[src/rtl/video_stream_switch.sv]
// video_stream_switch: routes one of NUM_SRC latency-matched RGB+sync video streams to a
// single registered output. Source changes are deferred to a frame boundary so that no frame
// is ever torn. Also tracks the output pixel position and can paint a crosshair overlay.
module video_stream_switch #(
  parameter int                  NUM_SRC = 8,
  parameter int                  SEL_W   = 4,
  parameter int                  DATA_W  = 8,
  parameter int                  POS_W   = 12,
  parameter logic [3*DATA_W-1:0] OVL_RGB = 24'hFF0000
) (
  input  logic                      iClk,
  input  logic                      iRst,
  input  logic [NUM_SRC*DATA_W-1:0] iR,
  input  logic [NUM_SRC*DATA_W-1:0] iG,
  input  logic [NUM_SRC*DATA_W-1:0] iB,
  input  logic [NUM_SRC-1:0]        iHSync,
  input  logic [NUM_SRC-1:0]        iVSync,
  input  logic [NUM_SRC-1:0]        iLineValid,
  input  logic [NUM_SRC-1:0]        iFrameValid,
  input  logic [SEL_W-1:0]          iSel,
  input  logic                      iOvlEn,
  input  logic [POS_W-1:0]          iXMark,
  input  logic [POS_W-1:0]          iYMark,
  output logic [DATA_W-1:0]         oR,
  output logic [DATA_W-1:0]         oG,
  output logic [DATA_W-1:0]         oB,
  output logic                      oHSync,
  output logic                      oVSync,
  output logic                      oLineValid,
  output logic                      oFrameValid,
  output logic [POS_W-1:0]          oX,
  output logic [POS_W-1:0]          oY,
  output logic [SEL_W-1:0]          oSelActive,
  output logic                      oPending,
  output logic                      oBadSel
);

  localparam logic [DATA_W-1:0] OVL_R = OVL_RGB[2*DATA_W +: DATA_W];
  localparam logic [DATA_W-1:0] OVL_G = OVL_RGB[DATA_W +: DATA_W];
  localparam logic [DATA_W-1:0] OVL_B = OVL_RGB[0 +: DATA_W];

  typedef enum logic {RUN, PENDING} state_t;

  state_t             state;
  logic [SEL_W-1:0]   sel_active;
  logic [SEL_W-1:0]   sel_req;
  logic               sel_bad;
  logic               sel_cancel;
  logic               do_switch;

  logic [DATA_W-1:0]  r_p0, g_p0, b_p0;
  logic               hs_p0, vs_p0, lv_p0, fv_p0, vld_p0;
  logic               fv_req;
  logic               ovl_hit;

  logic [POS_W-1:0]   x_cnt, y_cnt;
  logic               prev_lv;

  // Position counters stop at full scale instead of wrapping back to zero.
  function automatic logic [POS_W-1:0] sat_inc(input logic [POS_W-1:0] v);
    return (v == {POS_W{1'b1}}) ? v : v + POS_W'(1);
  endfunction

  assign sel_bad    = (int'(iSel) >= NUM_SRC);
  assign sel_cancel = (state == PENDING) && !sel_bad && (iSel == sel_active);
  // Both the old and the requested source must be between frames at the same time.
  assign do_switch  = (state == PENDING) && !sel_cancel && !fv_p0 && !fv_req;
  assign oSelActive = sel_active;

  // ---- stage p0: combinational source mux, blanking of invalid pixels, overlay decision
  // Select the active source's pixel/syncs and the requested source's FrameValid.
  always_comb begin
    r_p0   = '0;
    g_p0   = '0;
    b_p0   = '0;
    hs_p0  = 1'b0;
    vs_p0  = 1'b0;
    lv_p0  = 1'b0;
    fv_p0  = 1'b0;
    fv_req = 1'b0;
    for (int k = 0; k < NUM_SRC; k++) begin
      if (sel_active == SEL_W'(k)) begin
        r_p0  = iR[k*DATA_W +: DATA_W];
        g_p0  = iG[k*DATA_W +: DATA_W];
        b_p0  = iB[k*DATA_W +: DATA_W];
        hs_p0 = iHSync[k];
        vs_p0 = iVSync[k];
        lv_p0 = iLineValid[k];
        fv_p0 = iFrameValid[k];
      end
      if (sel_req == SEL_W'(k)) begin
        fv_req = iFrameValid[k];
      end
    end
    vld_p0 = lv_p0 & fv_p0;
    if (!vld_p0) begin
      r_p0 = '0;
      g_p0 = '0;
      b_p0 = '0;
    end
  end

  assign ovl_hit = iOvlEn & vld_p0 & ((x_cnt == iXMark) | (y_cnt == iYMark));

  // Source-selection FSM: requests wait in PENDING until a common frame boundary.
  always_ff @(posedge iClk or posedge iRst) begin
    if (iRst) begin
      state      <= RUN;
      sel_active <= '0;
      sel_req    <= '0;
      oPending   <= 1'b0;
      oBadSel    <= 1'b0;
    end else begin
      oBadSel <= sel_bad;
      case (state)
        RUN: begin
          if (!sel_bad && (iSel != sel_active)) begin
            sel_req  <= iSel;
            state    <= PENDING;
            oPending <= 1'b1;
          end
        end
        PENDING: begin
          if (sel_cancel) begin
            state    <= RUN;
            oPending <= 1'b0;
          end else if (do_switch) begin
            sel_active <= sel_req;
            state      <= RUN;
            oPending   <= 1'b0;
          end else if (!sel_bad) begin
            sel_req <= iSel;
          end
        end
        default: begin
          state    <= RUN;
          oPending <= 1'b0;
        end
      endcase
    end
  end

  // X/Y position of the muxed stream; a switch restarts tracking without a false line edge.
  always_ff @(posedge iClk or posedge iRst) begin
    if (iRst) begin
      x_cnt   <= '0;
      y_cnt   <= '0;
      prev_lv <= 1'b0;
    end else if (do_switch) begin
      x_cnt   <= '0;
      y_cnt   <= '0;
      prev_lv <= 1'b0;
    end else begin
      prev_lv <= lv_p0;
      if (!lv_p0)      x_cnt <= '0;
      else if (vld_p0) x_cnt <= sat_inc(x_cnt);
      if (!fv_p0)                y_cnt <= '0;
      else if (prev_lv && !lv_p0) y_cnt <= sat_inc(y_cnt);
    end
  end

  // ---- stage p0 -> output register: pixel, syncs and its position leave together
  // Output register; overlay colour replaces valid pixels on the crosshair.
  always_ff @(posedge iClk or posedge iRst) begin
    if (iRst) begin
      oR          <= '0;
      oG          <= '0;
      oB          <= '0;
      oHSync      <= 1'b0;
      oVSync      <= 1'b0;
      oLineValid  <= 1'b0;
      oFrameValid <= 1'b0;
      oX          <= '0;
      oY          <= '0;
    end else begin
      if (ovl_hit) begin
        oR <= OVL_R;
        oG <= OVL_G;
        oB <= OVL_B;
      end else begin
        oR <= r_p0;
        oG <= g_p0;
        oB <= b_p0;
      end
      oHSync      <= hs_p0;
      oVSync      <= vs_p0;
      oLineValid  <= lv_p0;
      oFrameValid <= fv_p0;
      oX          <= x_cnt;
      oY          <= y_cnt;
    end
  end

endmodule

[config.mk]
export PLATFORM = ihp-sg13g2
export DESIGN_NAME = video_stream_switch
export DESIGN_NICKNAME = d
export VERILOG_FILES = /design/src/rtl/video_stream_switch.sv
export SDC_FILE = /design/constraint.sdc
export NUM_CORES = 1
export LEC_CHECK = 0
export BUFFER_PORTS_ARGS = -buffer_cell sg13g2_buf_2
export CAP_MARGIN = 5
export CORE_UTILIZATION = 40
export DETAILED_ROUTE_END_ITERATION = 12
export MAX_ROUTING_LAYER = Metal4
export PLACE_DENSITY = 0.8
export SLEW_MARGIN = 15
export SYNTH_ARGS = -nofsm -noshare
export SYNTH_HDL_FRONTEND = slang
export SYNTH_SLANG_ARGS = --single-unit
[constraint.sdc]
create_clock -name iClk -period 2.1 [get_ports iClk]
set_input_delay 0.21 -clock iClk [delete_from_list [all_inputs] [get_ports iClk]]
set_output_delay 0.21 -clock iClk [all_outputs]
set_load 0.005 [all_outputs]
[ihp-sg13g2_excerpts/config.mk]
# Some lines of ihp-sg13g2/config.mk
# A value set with ?= is a default, which the design's own settings replace.
export DONT_USE_CELLS += \
sg13g2_lgcp_1 \
sg13g2_sighold \
sg13g2_slgcp_1 \
sg13g2_dfrbp_2
export IO_PLACER_V ?= Metal2
export IO_PLACER_H ?= Metal3
export CORE_MARGIN ?= 17.5
export PLACE_DENSITY ?= 0.65
export MIN_ROUTING_LAYER    ?= Metal2
export MAX_ROUTING_LAYER    ?= Metal5
[ihp-sg13g2_excerpts/tech.lef]
# Some lines of ihp-sg13g2/lef/sg13g2_tech.lef
LAYER Metal1
  TYPE ROUTING ;
  DIRECTION HORIZONTAL ;
  PITCH 0.42 ;
  WIDTH 0.16 ;
END Metal1
LAYER Metal2
  TYPE ROUTING ;
  DIRECTION VERTICAL ;
  PITCH 0.48 ;
  WIDTH 0.20 ;
END Metal2
LAYER Metal3
  TYPE ROUTING ;
  DIRECTION HORIZONTAL ;
  PITCH 0.42 ;
  WIDTH 0.20 ;
END Metal3
LAYER Metal4
  TYPE ROUTING ;
  DIRECTION VERTICAL ;
  PITCH 0.48 ;
  WIDTH 0.20 ;
END Metal4
LAYER Metal5
  TYPE ROUTING ;
  DIRECTION HORIZONTAL ;
  PITCH 0.42 ;
  WIDTH 0.20 ;
END Metal5
# Some lines of ihp-sg13g2/lef/sg13g2_stdcell.lef
SITE CoreSite
  CLASS CORE ;
  SIZE 0.48 BY 3.78 ;
END CoreSite
[ihp-sg13g2_excerpts/setRC.tcl]
# Some lines of ihp-sg13g2/setRC.tcl
# kohm/um and pF/um, for estimates until the routed wires are extracted.
set_layer_rc -layer Metal2 -resistance 2.53519E-03 -capacitance 1.69121E-04
set_layer_rc -layer Metal3 -resistance 1.54329E-03 -capacitance 1.82832E-04
set_layer_rc -layer Metal4 -resistance 6.31424E-04 -capacitance 1.66454E-04
set_layer_rc -layer Metal5 -resistance 6.84051E-04 -capacitance 8.57431E-05
set_wire_rc -signal -resistance 2.07259E-03 -capacitance 1.73072E-04
set_wire_rc -clock -resistance 2.48603E-03 -capacitance 1.44812E-04
[ihp-sg13g2_excerpts/cells.lib]
/* An excerpt, not the whole library; the values are those that the flow read. It holds, for a
   selection of cell families, the type with the most instances after synthesis (run 1). It also
   covers part of the worst setup path after synthesis (run 1). Some of that path's arcs have their
   delay table, with only the index points near the path's slews and loads. Where several tables fit
   an arc's edges, the slowest sets its delay; tables that set no delay on this path are left out.
   Further tables are examples, with their first few index points only. Everything else is left out.
   */
/* ihp-sg13g2/lib/sg13g2_stdcell_typ_1p20V_25C.lib */
library (sg13g2_stdcell_typ_1p20V_25C) {
  delay_model : table_lookup;
  capacitive_load_unit (1,pf);
  leakage_power_unit : "1pW";
  time_unit : "1ns";
  voltage_unit : "1V";
  nom_temperature : 25;
  nom_voltage : 1.2;
  operating_conditions (sg13g2_stdcell_typ_1p20V_25C) {
    process : 1;
    temperature : 25;
    voltage : 1.2;
  }
  lu_table_template (TIMING_DELAY_7x7ds1) {
    variable_1 : input_net_transition;
    variable_2 : total_output_net_capacitance;
  }
  power_lut_template (passive_POWER_7x1ds1) {
    variable_1 : input_transition_time;
  }
  cell (sg13g2_a221oi_1) {
    area : 14.5152;
    pin (Y) {
      direction : "output";
      function : "!((A1*A2)+(B1*B2)+C1)";
      timing () {
        related_pin : "B1";
        timing_sense : negative_unate;
        timing_type : combinational;
        when : "(A1 * !A2 * B2 * !C1)";
        cell_rise (TIMING_DELAY_7x7ds1) {
          index_1 ("0.0186, 0.0966, 0.174");
          index_2 ("0.001, 0.0234");
          values ( \
            "0.0954356, 0.296232", \
            "0.122105, 0.32595", \
            "0.141586, 0.351917" \
          );
        }
      }
    }
    pin (A1) {
      direction : "input";
      capacitance : 0.00296655;
    }
    pin (A2) {
      direction : "input";
      capacitance : 0.00300247;
    }
    pin (B1) {
      direction : "input";
      capacitance : 0.00292453;
    }
    pin (B2) {
      direction : "input";
      capacitance : 0.00302059;
    }
    pin (C1) {
      direction : "input";
      capacitance : 0.0028559;
    }
  }
  cell (sg13g2_a22oi_1) {
    area : 10.8486;
    cell_leakage_power : 138.865;
    pin (Y) {
      direction : "output";
      function : "!((A1*A2)+(B1*B2))";
    }
    pin (A1) {
      direction : "input";
      capacitance : 0.00310361;
    }
    pin (A2) {
      direction : "input";
      capacitance : 0.00309569;
    }
    pin (B1) {
      direction : "input";
      capacitance : 0.00303787;
    }
    pin (B2) {
      direction : "input";
      capacitance : 0.00301539;
    }
  }
  cell (sg13g2_buf_16) {
    area : 45.36;
    pin (X) {
      direction : "output";
      function : "A";
      timing () {
        related_pin : "A";
        timing_sense : positive_unate;
        timing_type : combinational;
        cell_rise (TIMING_DELAY_7x7ds1) {
          index_1 ("0.0966, 0.174");
          index_2 ("0.001, 0.3744, 0.624");
          values ( \
            "0.09361, 0.168776, 0.212744", \
            "0.118026, 0.195208, 0.238981" \
          );
        }
      }
    }
    pin (A) {
      direction : "input";
      capacitance : 0.0170499;
    }
  }
  cell (sg13g2_buf_2) {
    area : 9.072;
    cell_leakage_power : 181.545;
    pin (X) {
      direction : "output";
      function : "A";
    }
    pin (A) {
      direction : "input";
      capacitance : 0.00261926;
    }
  }
  cell (sg13g2_dfrbpq_1) {
    area : 48.9888;
    cell_leakage_power : 510.516;
    pin (Q) {
      direction : "output";
      function : "IQ";
      timing () {
        related_pin : "CLK";
        timing_sense : non_unate;
        timing_type : rising_edge;
        cell_rise (TIMING_DELAY_7x7ds1) {
          index_1 ("0.0186, 0.0966");
          index_2 ("0.0234, 0.039");
          values ( \
            "0.221556, 0.264872", \
            "0.259702, 0.303134" \
          );
        }
      }
    }
    pin (CLK) {
      direction : "input";
      capacitance : 0.00276968;
      internal_power () {
        rise_power (passive_POWER_7x1ds1) {
          index_1 ("0.0186, 0.0966, 0.174");
          values ( \
            "0.0110468, 0.0106605, 0.0106869" \
          );
        }
      }
    }
    pin (D) {
      direction : "input";
      capacitance : 0.00141962;
    }
    pin (RESET_B) {
      direction : "input";
      capacitance : 0.00508666;
    }
    ff (IQ,IQN) {
      clear : "RESET_B'";
      clocked_on : "CLK";
      next_state : "D";
    }
  }
  cell (sg13g2_nand2b_2) {
    area : 14.5152;
    pin (Y) {
      direction : "output";
      function : "!(!A_N*B)";
      timing () {
        related_pin : "A_N";
        timing_sense : positive_unate;
        timing_type : combinational;
        cell_rise (TIMING_DELAY_7x7ds1) {
          index_1 ("0.0186, 0.0966, 0.174");
          index_2 ("0.001, 0.0468");
          values ( \
            "0.0679004, 0.13623", \
            "0.107314, 0.176272", \
            "0.133942, 0.204032" \
          );
        }
      }
    }
    pin (A_N) {
      direction : "input";
      capacitance : 0.00219968;
    }
    pin (B) {
      direction : "input";
      capacitance : 0.00561566;
    }
  }
  cell (sg13g2_xor2_1) {
    area : 14.5152;
    cell_leakage_power : 184.817;
    pin (X) {
      direction : "output";
      function : "(A^B)";
    }
    pin (A) {
      direction : "input";
      capacitance : 0.00574527;
    }
    pin (B) {
      direction : "input";
      capacitance : 0.00513561;
    }
  }
}
== Word-level counts from Yosys, hierarchy flattened ==
Index checks and enable logic that the tools add are counted.
Word-level totals
  output and inout port bits: 58
  word-level logic and storage cells: 166
  bits of input ports: 255
  bits in registers: 88
Operators by class
  bitwise gates (word level): 6
  equal/unequal tests: 29
  add/subtract/negate cells: 2
  magnitude comparators: 1
  reductions and logical operators: 19
  mux-type cells: 92
Operators with widths (count)
  $mux W8: 30
  $mux W12: 8
  $mux W1: 47
  $eq A4 B3 Y1 const B: 8
  $add A12 B1 Y12 const B: 2
  $eq A12 B12 Y1: 2
  $eq A12 B12 Y1 const B: 2
  $eq A4 B2 Y1 const B: 4
  $mux W4: 4
  $eq A4 B1 Y1 const B: 2
  $logic_not A4 Y1: 2
  $ne A2 B2 Y1 const B: 4
  $pmux W4 S2: 1
  $logic_and A1 B1 Y1: 7
  $ne A3 B2 Y1 const B: 2
  $ne A3 B3 Y1 const B: 2
  $reduce_and A2 Y1: 3
  $logic_not A1 Y1: 5
  $eq A4 B4 Y1: 1
  $ge A4 B4 Y1 const B: 1
  $ne A4 B4 Y1: 1
  $pmux W1 S2: 2
  $reduce_and A4 Y1: 1
  $and A1 B1 Y1: 3
  other kinds (4): 5

== Logic depth before layout (Yosys ltp) ==
Gate-level depths: netlist (run 1).
  word-level depth: 15
  gate-level depth with buffers: 9
  depth with buffers taken out: 6

== Worst setup path before layout (run 1) ==
No wires, ideal clock.
  path kind: reg-to-reg
  start: reg sel_active[1] (netlist: oSelActive[1])
  end: reg sel_req[1]
  required time: 1.978 ns
  arrival time: 1.232 ns
  buffers on the path: 2
  cell stages (with the launch flop): 8
  path slack: 0.746 ns
  clock period less this slack: 1.354 ns
  cells stage by stage: dfrbpq_1 > buf_16 > mux2_1 > mux4_1 > buf_4 > a221oi_1 > nand2b_2 > mux2_1
On the way
  word-level cells in the longest chain between the ends: 14
RTL lines
  start, declared: RTL line 45  | logic [SEL_W-1:0] sel_active;
  start signal, assigned: RTL line 128  | sel_active <= sel_req;
  $logic_not A4 Y1: RTL line 82  | if (sel_active == SEL_W'(k)) begin
  $mux W1 (8 in series): RTL line 82
  $logic_not A1 Y1
  $logic_and A1 B1 Y1 (2 in series): RTL line 67  | assign do_switch = (state == PENDING) && !sel_cancel && !fv_p0 && !fv_req;
  $ne A2 B2 Y1 (no line)
  $reduce_and A4 Y1 (no line) *
  end signal, assigned: RTL line 118  | sel_req <= iSel;
  end signal, assigned: RTL line 132  | sel_req <= iSel;
  end, declared: RTL line 46  | logic [SEL_W-1:0] sel_req;
Mark *: on every way between the ends. The rest lies on a longest branch, timed or not.
A chain may end at the register's enable or synchronous reset.

== Final worst setup path (run 1) ==
  start: reg sel_active[1] (netlist: oSelActive[1])
  end: reg oB[1]
On the way
  word-level cells in the longest chain between the ends: 13
RTL lines
  $logic_not A4 Y1: RTL line 82
  $mux W1 (8 in series): RTL line 82
  $and A1 B1 Y1: RTL line 95  | vld_p0 = lv_p0 & fv_p0;
  $and A1 B1 Y1 (2 in series): RTL line 103  | assign ovl_hit = iOvlEn & vld_p0 & ((x_cnt == iXMark) | (y_cnt == iYMark));
  $mux W8 *: RTL line 176  | if (ovl_hit) begin
  end signal, assigned: RTL line 183  | oB <= b_p0;
  end, declared: RTL line 26  | output logic [DATA_W-1:0] oB,
Marks and branches as above.

== Cells and area after synthesis (run 1), for the excerpt's cell types ==
Instances and area
  a22oi_1: count 105, total area 1139.1 µm²
  dfrbpq_1: count 88, total area 4311.0 µm²
  buf_2: count 37, total area 335.7 µm²
  xor2_1: count 36, total area 522.5 µm²
  a221oi_1: count 2, total area 29.0 µm²
  buf_16: count 1, total area 45.4 µm²
  nand2b_2: count 1, total area 14.5 µm²
  other types (28): count 229, total area 2578.3 µm²
  total: count 499, total area 8975.5 µm²

== Worst setup path after synthesis (run 1), arc by arc ==
No wires, ideal clock.
Start of the path
  path kind: reg-to-reg
  launch clock arrival: 0.0000 ns
Arcs
  dfrbpq_1: pins CLK to Q, edges rise to rise, input slew 0.0000 ns, fanout 5, load 0.0376 pF, cell delay 0.2519 ns
  buf_16: pins A to X, edges rise to rise, input slew 0.1601 ns, fanout 10, load 0.0415 pF, cell delay 0.1220 ns
  mux2_1: pins S to X, edges rise to fall, input slew 0.0309 ns, fanout 1, load 0.0027 pF, cell delay 0.1489 ns
  mux4_1: pins A1 to X, edges fall to fall, input slew 0.0340 ns, fanout 1, load 0.0036 pF, cell delay 0.1768 ns
  buf_4: pins A to X, edges fall to fall, input slew 0.0402 ns, fanout 8, load 0.0260 pF, cell delay 0.0902 ns
  a221oi_1: pins B1 to Y, edges fall to rise, input slew 0.0352 ns, fanout 2, load 0.0052 pF, cell delay 0.1389 ns
  nand2b_2: pins A_N to Y, edges rise to rise, input slew 0.1364 ns, fanout 4, load 0.0179 pF, cell delay 0.1466 ns
  mux2_1: pins S to X, edges rise to fall, input slew 0.0570 ns, fanout 1, load 0.0014 pF, cell delay 0.1563 ns
End of the path
  arrival time: 1.2317 ns
  required time: 1.9780 ns
  path slack: 0.7463 ns

==> results of run 1 <==
## worst max-delay path: cells and delay by family, from the launching register on
kind / cells / cell delay (ps)
AND/OR/NAND/NOR: 2 / 390
buffers and inverters: 3 / 510
flip-flops: 1 / 300
multiplexers: 2 / 410
## Yosys cell counts (10+ instances only)
cell | number | area [um^2]
a22oi_1 | 105 | 1139
dfrbpq_1 | 88 | 4311
buf_2 | 37 | 335.7
xor2_1 | 36 | 522.5
and4_1 | 29 | 420.9
nor3_1 | 20 | 181.4
a21oi_1 | 17 | 154.2
nand4_1 | 16 | 174.2
and2_1 | 14 | 127.0
inv_1 | 14 | 76.20
nor2_1 | 14 | 101.6
mux2_1 | 13 | 235.9
nand3_1 | 11 | 99.79
nand2_1 | 10 | 72.58
o21ai_1 | 10 | 90.72
## final timing paths
path | cells past startpoint | end | from | slack [ps]
worst max-delay path | 7 | oB[1]$_DFF_PP0_ | oSelActive[1]$_DFFE_PP0P_ | 340
worst min-delay path | 1 | oBadSel$_DFF_PP0_ | iSel[3] | 30
worst max register to register | 7 | oB[1]$_DFF_PP0_ | oSelActive[1]$_DFFE_PP0P_ | 340
worst min register to register | 0 | oX[11]$_DFF_PP0_ | x_cnt[11]$_DFFE_PP0P_ | 250
max in group asynchronous | 5 | oG[1]$_DFF_PP0_ | iRst | 1190
min in group asynchronous | 2 | y_cnt[8]$_DFFE_PP0P_ | iRst | 290
## cells by family after synthesis
family | count (synthesis)
compound gates | 138
xor+xnor | 38
buf+inv | 66
flops | 88
mux | 18
simple gates | 151
## power by group
group / switching, mW / internal, mW
Clock: 0.508 / 1.15
Combinational: 1.17 / 1.06
Sequential: 0.132 / 2.71
Total: 1.81 / 4.92
## final cells by class
type,instances,area (um^2),area share [%]
clock inverter,8,43.55,0.3479
clock buffer,17,749.3,5.987
inverter,14,76.20,0.6089
sequential,88,4311,34.44
timing repair buffer,372,3288,26.27
multi-input combinational,345,4048,32.34
## metal layers
metal	vias to the layer above	routed length, um
Metal1	2649	-
Metal3	197	13540
Metal4	0	1297
Metal2	2386	12860
Metal5	-	0
## state kept, by name, indices dropped and copies added, names as in the netlist, 8 cells and up
signal / flops
oR: 8
x_cnt: 12
oB: 8
oY: 12
y_cnt: 12
oX: 12
oG: 8
==> flow_metrics.py, run 1 <==
metrics = {
    "synthesis": {
        "ys_ff_latch": 88,
        "synthSimpleGateAreaFrac_pct": 17.83,
        "synthMuxAreaShare_pct": 4.751,
        "yosysWarnings": 1,
        "synth_nets": 754,
        "synth_comb_area_leader": "simple AND/OR/NAND/NOR gates",
        "synth-compound-area-share_pct": 16.33,
        "synthCells": 499,
        "ys_seq_area_share_pct": 48.03,
        "synth_xor_area_share_pct": 6.145,
        "ys_types": 35,
        "ys.flop_type": "dfrbpq_1",
        "synth_area_um2": 8979,
        "avgSynthCellArea_um2": 17.99,
    },
    "global_routing": {
        "gr-usage-metal2_pct": 24.25,
        "gr-usage-metal4_pct": 0.7244,
        "grt-ovfl-total": 0,
        "grt_pass1_vias": 5541,
        "grt_antenna_before_repair": 0,
        "grt_busiest_layer": "Metal2",
        "grt.total_usage_pct": 14.85,
        "grt_pass1_wl_um": 40510,
        "use_metal3_pct": 18.53,
        "grt_max_degree": 17,
    },
    "worst_hold_path": {
        "hold_class": "primary input to flop",
    },
    "status": {
        "outcome": "finished, violations left",
        "violations": "max-fanout violations",
    },
    "final_layout": {
        "stdcell_count": 844,
        "nFillCells": 1157,
        "layout-drive-gt1-share_pct": 40.64,
        "syn2layout_area_growth_pct": 39.38,
        "final_cell_mix": "buf_2, a22oi_1, dfrbpq_1, buf_1, xor2_1",
        "fin_area_um2": 12520,
        "fin_nets": 1093,
        "final_common_cell": "buf_2",
        "utilization_pct": 56.87,
        "diodes": 0,
    },
    "detailed_routing": {
        "drc_errors": 0,
        "dr_total_vias": 5232,
        "first_iter_violations": 502,
        "wirelength_um": 27700,
        "ant_nets": 0,
        "firstDrtPassIters": 4,
        "wl_per_cell_um": 32.82,
        "vias_per_cell": 6.199,
    },
    "sta": {
        "maxSlewHeadroom_pct": 83.73,
        "rsz0062_at_grt": "false",
        "fin_hold_ws_ps": 34.47,
        "min_period_ps": 1755,
        "fanout_violations": 1,
        "hold_viol": 0,
        "fin_setup_tns_ps": 0,
        "maxSlewViolCount": 0,
        "skew_ps": 6.463,
        "fmax_ghz": 0.5697,
        "setup_viol": 0,
        "finalWorstSetupSlack_ps": 344.8,
        "worst-slew-pin-transition_ps": 408.0,
        "fin_crit_sh_pct": 83.58,
    },
    "setup_path": {
        "arrival_ps": 1910,
        "path_max_fanout": 8,
        "cp.required_ps": 2250,
        "path_cells": "buf_1 > mux2_1 > mux4_1 > nand3b_1 > buf_2 > buf_1 > nor3_1",
        "crit_path_top_delay_cell": "dfrbpq_1",
        "critPathMostFrequentCell": "buf_1",
        "crit_path_end_kind": "flop",
        "criticalPathCategory": "flop to flop",
        "startpoint_type": "flop",
        "cp_slowest_stage_delay_ps": 300,
    },
    "cts": {
        "numCtsBuffers": 17,
        "numClockSinks": 88,
        "cts-resized-gates": 0,
        "cts-root-buf": "buf_8",
        "h-tree-depth": 4,
        "clock_path_buffers": 2,
        "cts_tree": "done",
        "insertion_delay_ps": 290,
        "cts_setup_buffers": 0,
        "cts.clk_slew.worst_paths_ps": 30,
        "cts_hold_buf": 0,
    },
    "power_and_ir_drop": {
        "power_mw": 6.728,
        "ir_worst_vdd_uv": 14090,
        "total_leakage_power_nw": 689.0,
        "p_per_area_nw_per_um2": 537.6,
    },
    "die": {
        "die-area_um2": 34160,
        "start_util_pct": 40.80,
        "die_x_um": 184.8,
        "fp.dieH_um": 184.8,
        "ios": 313,
        "rows": 39,
        "core_um2": 22010,
        "nWellTaps": 0,
    },
    "job": {
        "cap_violations": 0,
    },
    "placement": {
        "post-place-cells": 819,
        "placed_cell_area_um2": 11720,
        "post-place-ws_ps": 359.3,
        "port-buffer-count": 312,
        "place_hpwl_um": 23530,
        "gp_congestion": 0.8591,
    },
}
Note: power is estimated with default switching activity, not from simulation.
==> run 2, diff against run 1 <==
--- a/config.mk
+++ b/config.mk
@@ -10,7 +10,7 @@
 export CORE_UTILIZATION = 40
 export DETAILED_ROUTE_END_ITERATION = 12
 export MAX_ROUTING_LAYER = Metal4
-export PLACE_DENSITY = 0.8
+export PLACE_DENSITY = 0.77
 export SLEW_MARGIN = 15
 export SYNTH_ARGS = -nofsm -noshare
 export SYNTH_HDL_FRONTEND = slang
==> constraint.sdc (replaced) <==
create_clock -name iClk -period 1.8 [get_ports iClk]
set_input_delay 0.18 -clock iClk [delete_from_list [all_inputs] [get_ports iClk]]
set_output_delay 0.18 -clock iClk [all_outputs]
set_load 0.005 [all_outputs]
==> run 2 against run 1 <==
Compared with the run above:
- the run still ends with max-fanout violations unresolved
- cell count increased by 0.36%
- critical endpoint is now x_cnt[9]$_DFFE_PP0P_
- clock power grew 17%
- largest power group unchanged
- global-route usage grew 0.80 points
- highest routed layer unchanged
- count of clock-buffer cells in the layout unchanged
- critical path depth unchanged
==> flow_metrics.py, run 2 (same netlist as run 1, synthesis figures left out) <==
metrics = {
    "sta": {
        "fanout_violations": 1,
        "skew_ps": 8.076,
        "min_period_ps": 1576,
        "maxSlewViolCount": 0,
        "fin_hold_ws_ps": 99.87,
        "setup_viol": 0,
        "worst-slew-pin-transition_ps": 327.3,
        "rsz0062_at_grt": "false",
        "maxSlewHeadroom_pct": 86.95,
        "hold_viol": 0,
        "fin_crit_sh_pct": 87.57,
        "fin_setup_tns_ps": 0,
        "fmax_ghz": 0.6344,
    },
    "die": {
        "ios": 313,
        "nWellTaps": 0,
        "core_um2": 22010,
        "fp.dieH_um": 184.8,
        "die_x_um": 184.8,
        "rows": 39,
        "die-area_um2": 34160,
        "start_util_pct": 40.80,
    },
    "detailed_routing": {
        "drc_errors": 0,
        "firstDrtPassIters": 5,
        "wirelength_um": 29060,
        "vias_per_cell": 6.244,
        "first_iter_violations": 445,
        "wl_per_cell_um": 34.31,
        "ant_nets": 0,
        "dr_total_vias": 5289,
    },
    "final_layout": {
        "layout-drive-gt1-share_pct": 39.91,
        "utilization_pct": 56.97,
        "nFillCells": 1183,
        "final_common_cell": "buf_2",
        "final_cell_mix": "buf_2, a22oi_1, dfrbpq_1, buf_1, xor2_1",
        "syn2layout_area_growth_pct": 39.62,
        "diodes": 0,
        "regArea_um2": 4311,
        "fin_nets": 1096,
        "multi_input_comb_area_um2": 4048,
    },
    "cts": {
        "cts-root-buf": "buf_8",
        "clock_path_buffers": 2,
        "cts_tree": "done",
        "h-tree-depth": 4,
        "cts_setup_buffers": 0,
        "numCtsBuffers": 17,
        "insertion_delay_ps": 300,
        "numClockSinks": 88,
        "cts.clk_slew.worst_paths_ps": 30,
        "cts-resized-gates": 0,
    },
    "global_routing": {
        "grt_antenna_before_repair": 0,
        "grt-ovfl-total": 0,
        "grt.total_usage_pct": 15.65,
        "grt_pass1_wl_um": 42340,
        "grt_pass1_vias": 5735,
        "grt_max_degree": 17,
    },
    "status": {
        "violations": "max-fanout violations",
        "outcome": "finished, violations left",
    },
    "setup_path": {
        "r2r-start": "oSelActive[1]$_DFFE_PP0P_",
        "criticalPathCategory": "flop to flop",
        "cp_slowest_stage_delay_ps": 290,
        "path_cells": "buf_1 > xor2_1 > nor4_1 > nor3_1 > a21o_1 > buf_1 > a21oi_1",
        "path_max_fanout": 8,
        "crit_path_top_delay_cell": "dfrbpq_1",
        "cp.required_ps": 1960,
        "critPathMostFrequentCell": "buf_1",
        "crit_path_end_kind": "flop",
        "rrSetupSlack_ps": 220,
        "startpoint_type": "flop",
        "rr_worst_depth": 7,
        "arrival_ps": 1740,
        "r2r_end": "x_cnt[9]$_DFFE_PP0P_",
    },
    "power_and_ir_drop": {
        "p_per_area_nw_per_um2": 627.7,
        "total_leakage_power_nw": 681.7,
        "ir_worst_vdd_uv": 6456,
    },
    "placement": {
        "port-buffer-count": 312,
        "place_hpwl_um": 24340,
        "gp_congestion": 0.8932,
    },
    "worst_hold_path": {
        "holdCritStartpoint": "iSel[1]",
        "hold_class": "primary input to flop",
        "worst_hold_path.num_cells": 2,
        "min_to": "sel_req[1]$_DFFE_PP0P_",
    },
    "job": {
        "cap_violations": 0,
    },
}
## run 2: layout make-up
cell class                 count  area share, %
sequential                    88          34.38
clock inverter                 8         0.3473
inverter                      14         0.6223
clock buffer                  17          5.977
timing repair buffer         375          26.38
multi-input combinational    345          32.29
## run 2: worst max path at each step
stage                         startpoint                   endpoint  depth (start not counted)
3_3_place_gp   oSelActive[2]$_DFFE_PP0P_            oB[4]$_DFF_PP0_                          6
2_1_floorplan  oSelActive[1]$_DFFE_PP0P_     sel_req[1]$_DFFE_PP0P_                          7
6_report       oSelActive[1]$_DFFE_PP0P_       x_cnt[9]$_DFFE_PP0P_                          7
4_1_cts        oSelActive[1]$_DFFE_PP0P_  oSelActive[1]$_DFFE_PP0P_                          5
5_1_grt        oSelActive[3]$_DFFE_PP0P_            oB[7]$_DFF_PP0_                          7
3_5_place_dp   oSelActive[1]$_DFFE_PP0P_  oSelActive[1]$_DFFE_PP0P_                          5
## run 2: report_power, final
part | internal [mW] | switching, mW
combinational | 1.24 | 1.36
clock | 1.34 | 0.602
sequential | 3.16 | 0.171
total | 5.74 | 2.13
## run 2: stage by stage
step,std cells,power (mW),instance area [um^2],setup WS [ps]
floorplan,499,5.150,8981,446.3
global placement,821,5.892,11730,308.7
detailed placement,821,5.920,11730,252.7
CTS,847,7.894,12540,240.9
global route,847,8.273,12540,97.96
finish,847,7.870,12540,223.8
## run 2: layer usage
layer | GRT usage [%] | routed length, um | vias to the layer above
Metal1 | - | - | 2651
Metal3 | 19.71 | 14500 | 215
Metal2 | 25.32 | 13140 | 2423
Metal4 | 0.7640 | 1422 | 0
Metal5 | - | 0 | -
## run 2: critical path: cells and delay by family (launching register included)
family / cells / cell delay, ps
compound gates: 2 / 290
xor+xnor: 1 / 150
buf+inv: 2 / 380
flops: 1 / 290
simple gates: 2 / 320
## run 2: repair_timing
| item | in CTS | in global routing |
|---|---|---|
| hold endpoints to repair | 1 | 0 |
| setup endpoints to repair | 0 | 0 |
| hold buffers | 1 | 0 |
==> run 3, diff against run 2 <==
--- a/config.mk
+++ b/config.mk
@@ -7,10 +7,10 @@
 export LEC_CHECK = 0
 export BUFFER_PORTS_ARGS = -buffer_cell sg13g2_buf_2
 export CAP_MARGIN = 5
-export CORE_UTILIZATION = 40
+export CORE_UTILIZATION = 47
 export DETAILED_ROUTE_END_ITERATION = 12
 export MAX_ROUTING_LAYER = Metal4
-export PLACE_DENSITY = 0.77
+export PLACE_DENSITY = 0.88
 export SLEW_MARGIN = 15
 export SYNTH_ARGS = -nofsm -noshare
 export SYNTH_HDL_FRONTEND = slang
==> constraint.sdc (replaced) <==
create_clock -name iClk -period 1.8 [get_ports iClk]
set_input_delay 0.36 -clock iClk [delete_from_list [all_inputs] [get_ports iClk]]
set_output_delay 0.36 -clock iClk [all_outputs]
set_load 0.005 [all_outputs]
==> run 3 against run 2 <==
Compared with the run above:
- critical endpoint is now oB[2]$_DFF_PP0_
- the flow still finishes with violations (max-fanout violations)
- sequential power is essentially flat
- die area decreased by 12%
- count of clock-buffer cells in the layout did not move
- sequential cell count stayed put
- critical path depth unchanged
- setup slack worse by 38 ps
- cell count up 0.71%
- final area shrank 2.6%
- via count rose by 2.0%
- clock power is 40% lower
- highest routed layer unchanged
- combinational power is 2% higher
==> flow_metrics.py, run 3 (same netlist as run 1, synthesis figures left out) <==
metrics = {
    "sta": {
        "min_period_ps": 1614,
        "fanout_violations": 1,
        "maxSlewViolCount": 0,
        "fin_crit_sh_pct": 89.69,
        "hold_viol": 0,
        "maxSlewHeadroom_pct": 86.43,
        "fmax_ghz": 0.6194,
        "worst-slew-pin-transition_ps": 340.2,
        "fin_setup_tns_ps": 0,
        "skew_ps": 4.832,
        "setup_viol": 0,
        "rsz0062_at_grt": "false",
    },
    "cts": {
        "cts-resized-gates": 0,
        "numClockSinks": 88,
        "cts.clk_slew.worst_paths_ps": 40,
        "insertion_delay_ps": 330,
        "cts_hold_buf": 0,
        "cts_tree": "done",
        "cts_setup_buffers": 0,
        "clock_path_buffers": 2,
        "numCtsBuffers": 17,
        "h-tree-depth": 4,
        "cts-root-buf": "buf_4",
    },
    "placement": {
        "place_hpwl_um": 23790,
        "port-buffer-count": 312,
        "gp_congestion": 0.8530,
        "placed_cell_area_um2": 11770,
    },
    "power_and_ir_drop": {
        "total_leakage_power_nw": 495.2,
        "ir_worst_vdd_uv": 7789,
        "power_mw": 7.134,
        "p_per_area_nw_per_um2": 584.3,
    },
    "detailed_routing": {
        "dr_total_vias": 5396,
        "firstDrtPassIters": 7,
        "first_iter_violations": 453,
        "ant_nets": 0,
        "wirelength_um": 28180,
        "vias_per_cell": 6.326,
        "drc_errors": 0,
        "wl_per_cell_um": 33.04,
    },
    "final_layout": {
        "final_common_cell": "buf_2",
        "diodes": 0,
        "fin_nets": 1102,
        "final_cell_mix": "buf_2, a22oi_1, dfrbpq_1, buf_1, xor2_1",
        "nFillCells": 914,
        "fin_area_um2": 12210,
        "syn2layout_area_growth_pct": 35.97,
        "utilization_pct": 65.13,
        "layout-drive-gt1-share_pct": 39.62,
    },
    "die": {
        "die_x_um": 173.2,
        "nWellTaps": 0,
        "core_um2": 18750,
        "start_util_pct": 47.90,
        "ios": 313,
        "fp.dieH_um": 173.2,
        "die-area_um2": 30010,
        "rows": 36,
    },
    "setup_path": {
        "crit_path_end_kind": "flop",
        "path_max_fanout": 8,
        "path_cells": "buf_1 > nor2b_1 > and2_1 > buf_1 > a22oi_1 > and4_1 > nor3_1",
        "critPathMostFrequentCell": "buf_1",
        "rr_worst_depth": 7,
        "r2r-start": "oSelActive[1]$_DFFE_PP0P_",
        "cp_slowest_stage_delay_ps": 300,
        "rrSetupSlack_ps": 190,
        "crit_path_top_delay_cell": "dfrbpq_1",
        "criticalPathCategory": "flop to flop",
        "startpoint_type": "flop",
        "r2r_end": "oB[2]$_DFF_PP0_",
        "arrival_ps": 1800,
        "cp.required_ps": 1990,
    },
    "global_routing": {
        "grt_antenna_before_repair": 0,
        "grt.total_usage_pct": 17.19,
        "grt_max_degree": 17,
        "grt_pass1_vias": 5584,
        "grt_pass1_wl_um": 41650,
        "grt-ovfl-total": 0,
    },
    "status": {
        "outcome": "finished, violations left",
        "violations": "max-fanout violations",
    },
    "worst_hold_path": {
        "min_to": "oBadSel$_DFF_PP0_",
        "worst_hold_path.num_cells": 1,
        "holdCritStartpoint": "iSel[3]",
        "hold_class": "primary input to flop",
    },
    "job": {
        "cap_violations": 0,
    },
}
==> run 3: cell types whose count changed in the layout (fill, tap and decap cells not counted) <==
cell,previous run,this run
buf_1,59,66
buf_16,16,0
buf_2,314,315
buf_8,1,16
dlygate4sd3_1,1,0
==> run 3: per-stage QoR <==
step / std cells / setup slack [ps] / hold slack (ps)
6_report: 853 / 185.6 / 145.3
5_1_grt: 853 / 77.62 / 112.9
4_1_cts: 853 / 208.2 / 126.9
3_5_place_dp: 828 / 227.2 / 246.6
3_3_place_gp: 828 / 250.8 / 248.9
2_1_floorplan: 499 / 446.3 / 191.1
==> run 3: worst max path at each step <==
stage / slack [ps] / end / depth (start not counted) / startpoint
after floorplan: 450 / sel_req[1]$_DFFE_PP0P_ / 7 / oSelActive[1]$_DFFE_PP0P_
after global placement: 250 / oB[6]$_DFF_PP0_ / 7 / iXMark[8]
after detailed placement: 230 / oG[3]$_DFF_PP0_ / 7 / iYMark[1]
after CTS: 210 / oB[2]$_DFF_PP0_ / 7 / oSelActive[1]$_DFFE_PP0P_
after global routing: 80 / oB[2]$_DFF_PP0_ / 7 / oSelActive[1]$_DFFE_PP0P_
final: 190 / oB[2]$_DFF_PP0_ / 7 / oSelActive[1]$_DFFE_PP0P_
==> run 3: critical path, delay by kind of cell (launching register included) <==
kind	cells	cell delay [ps]
AND/OR/NAND/NOR	4	610
buffers and inverters	2	430
flip-flops	1	300
AO/OA/AOI/OAI	1	130
==> run 3: report_power, final <==
group | total (mW) | switching, mW | internal, mW
logic | 2.65 | 1.39 | 1.26
clock network | 1.17 | 0.487 | 0.683
registers | 3.32 | 0.166 | 3.15
total | 7.13 | 2.04 | 5.09
==> run 3: layout make-up <==
class	count	area (um^2)	share of cell area, %
inverters	14	78.02	0.6390
repair buffers	381	3337	27.33
clock buffers	17	391.9	3.210
clock inverters	8	43.55	0.3567
multi-input cells	345	4048	33.16
flip-flops and latches	88	4311	35.31
==> run 3: layer usage <==
layer	global-route usage (%)	vias up	wire, um
Metal1	-	2672	-
Metal4	0.9290	0	1730
Metal3	20.41	278	13280
Metal2	29.22	2446	13170
Metal5	-	-	0
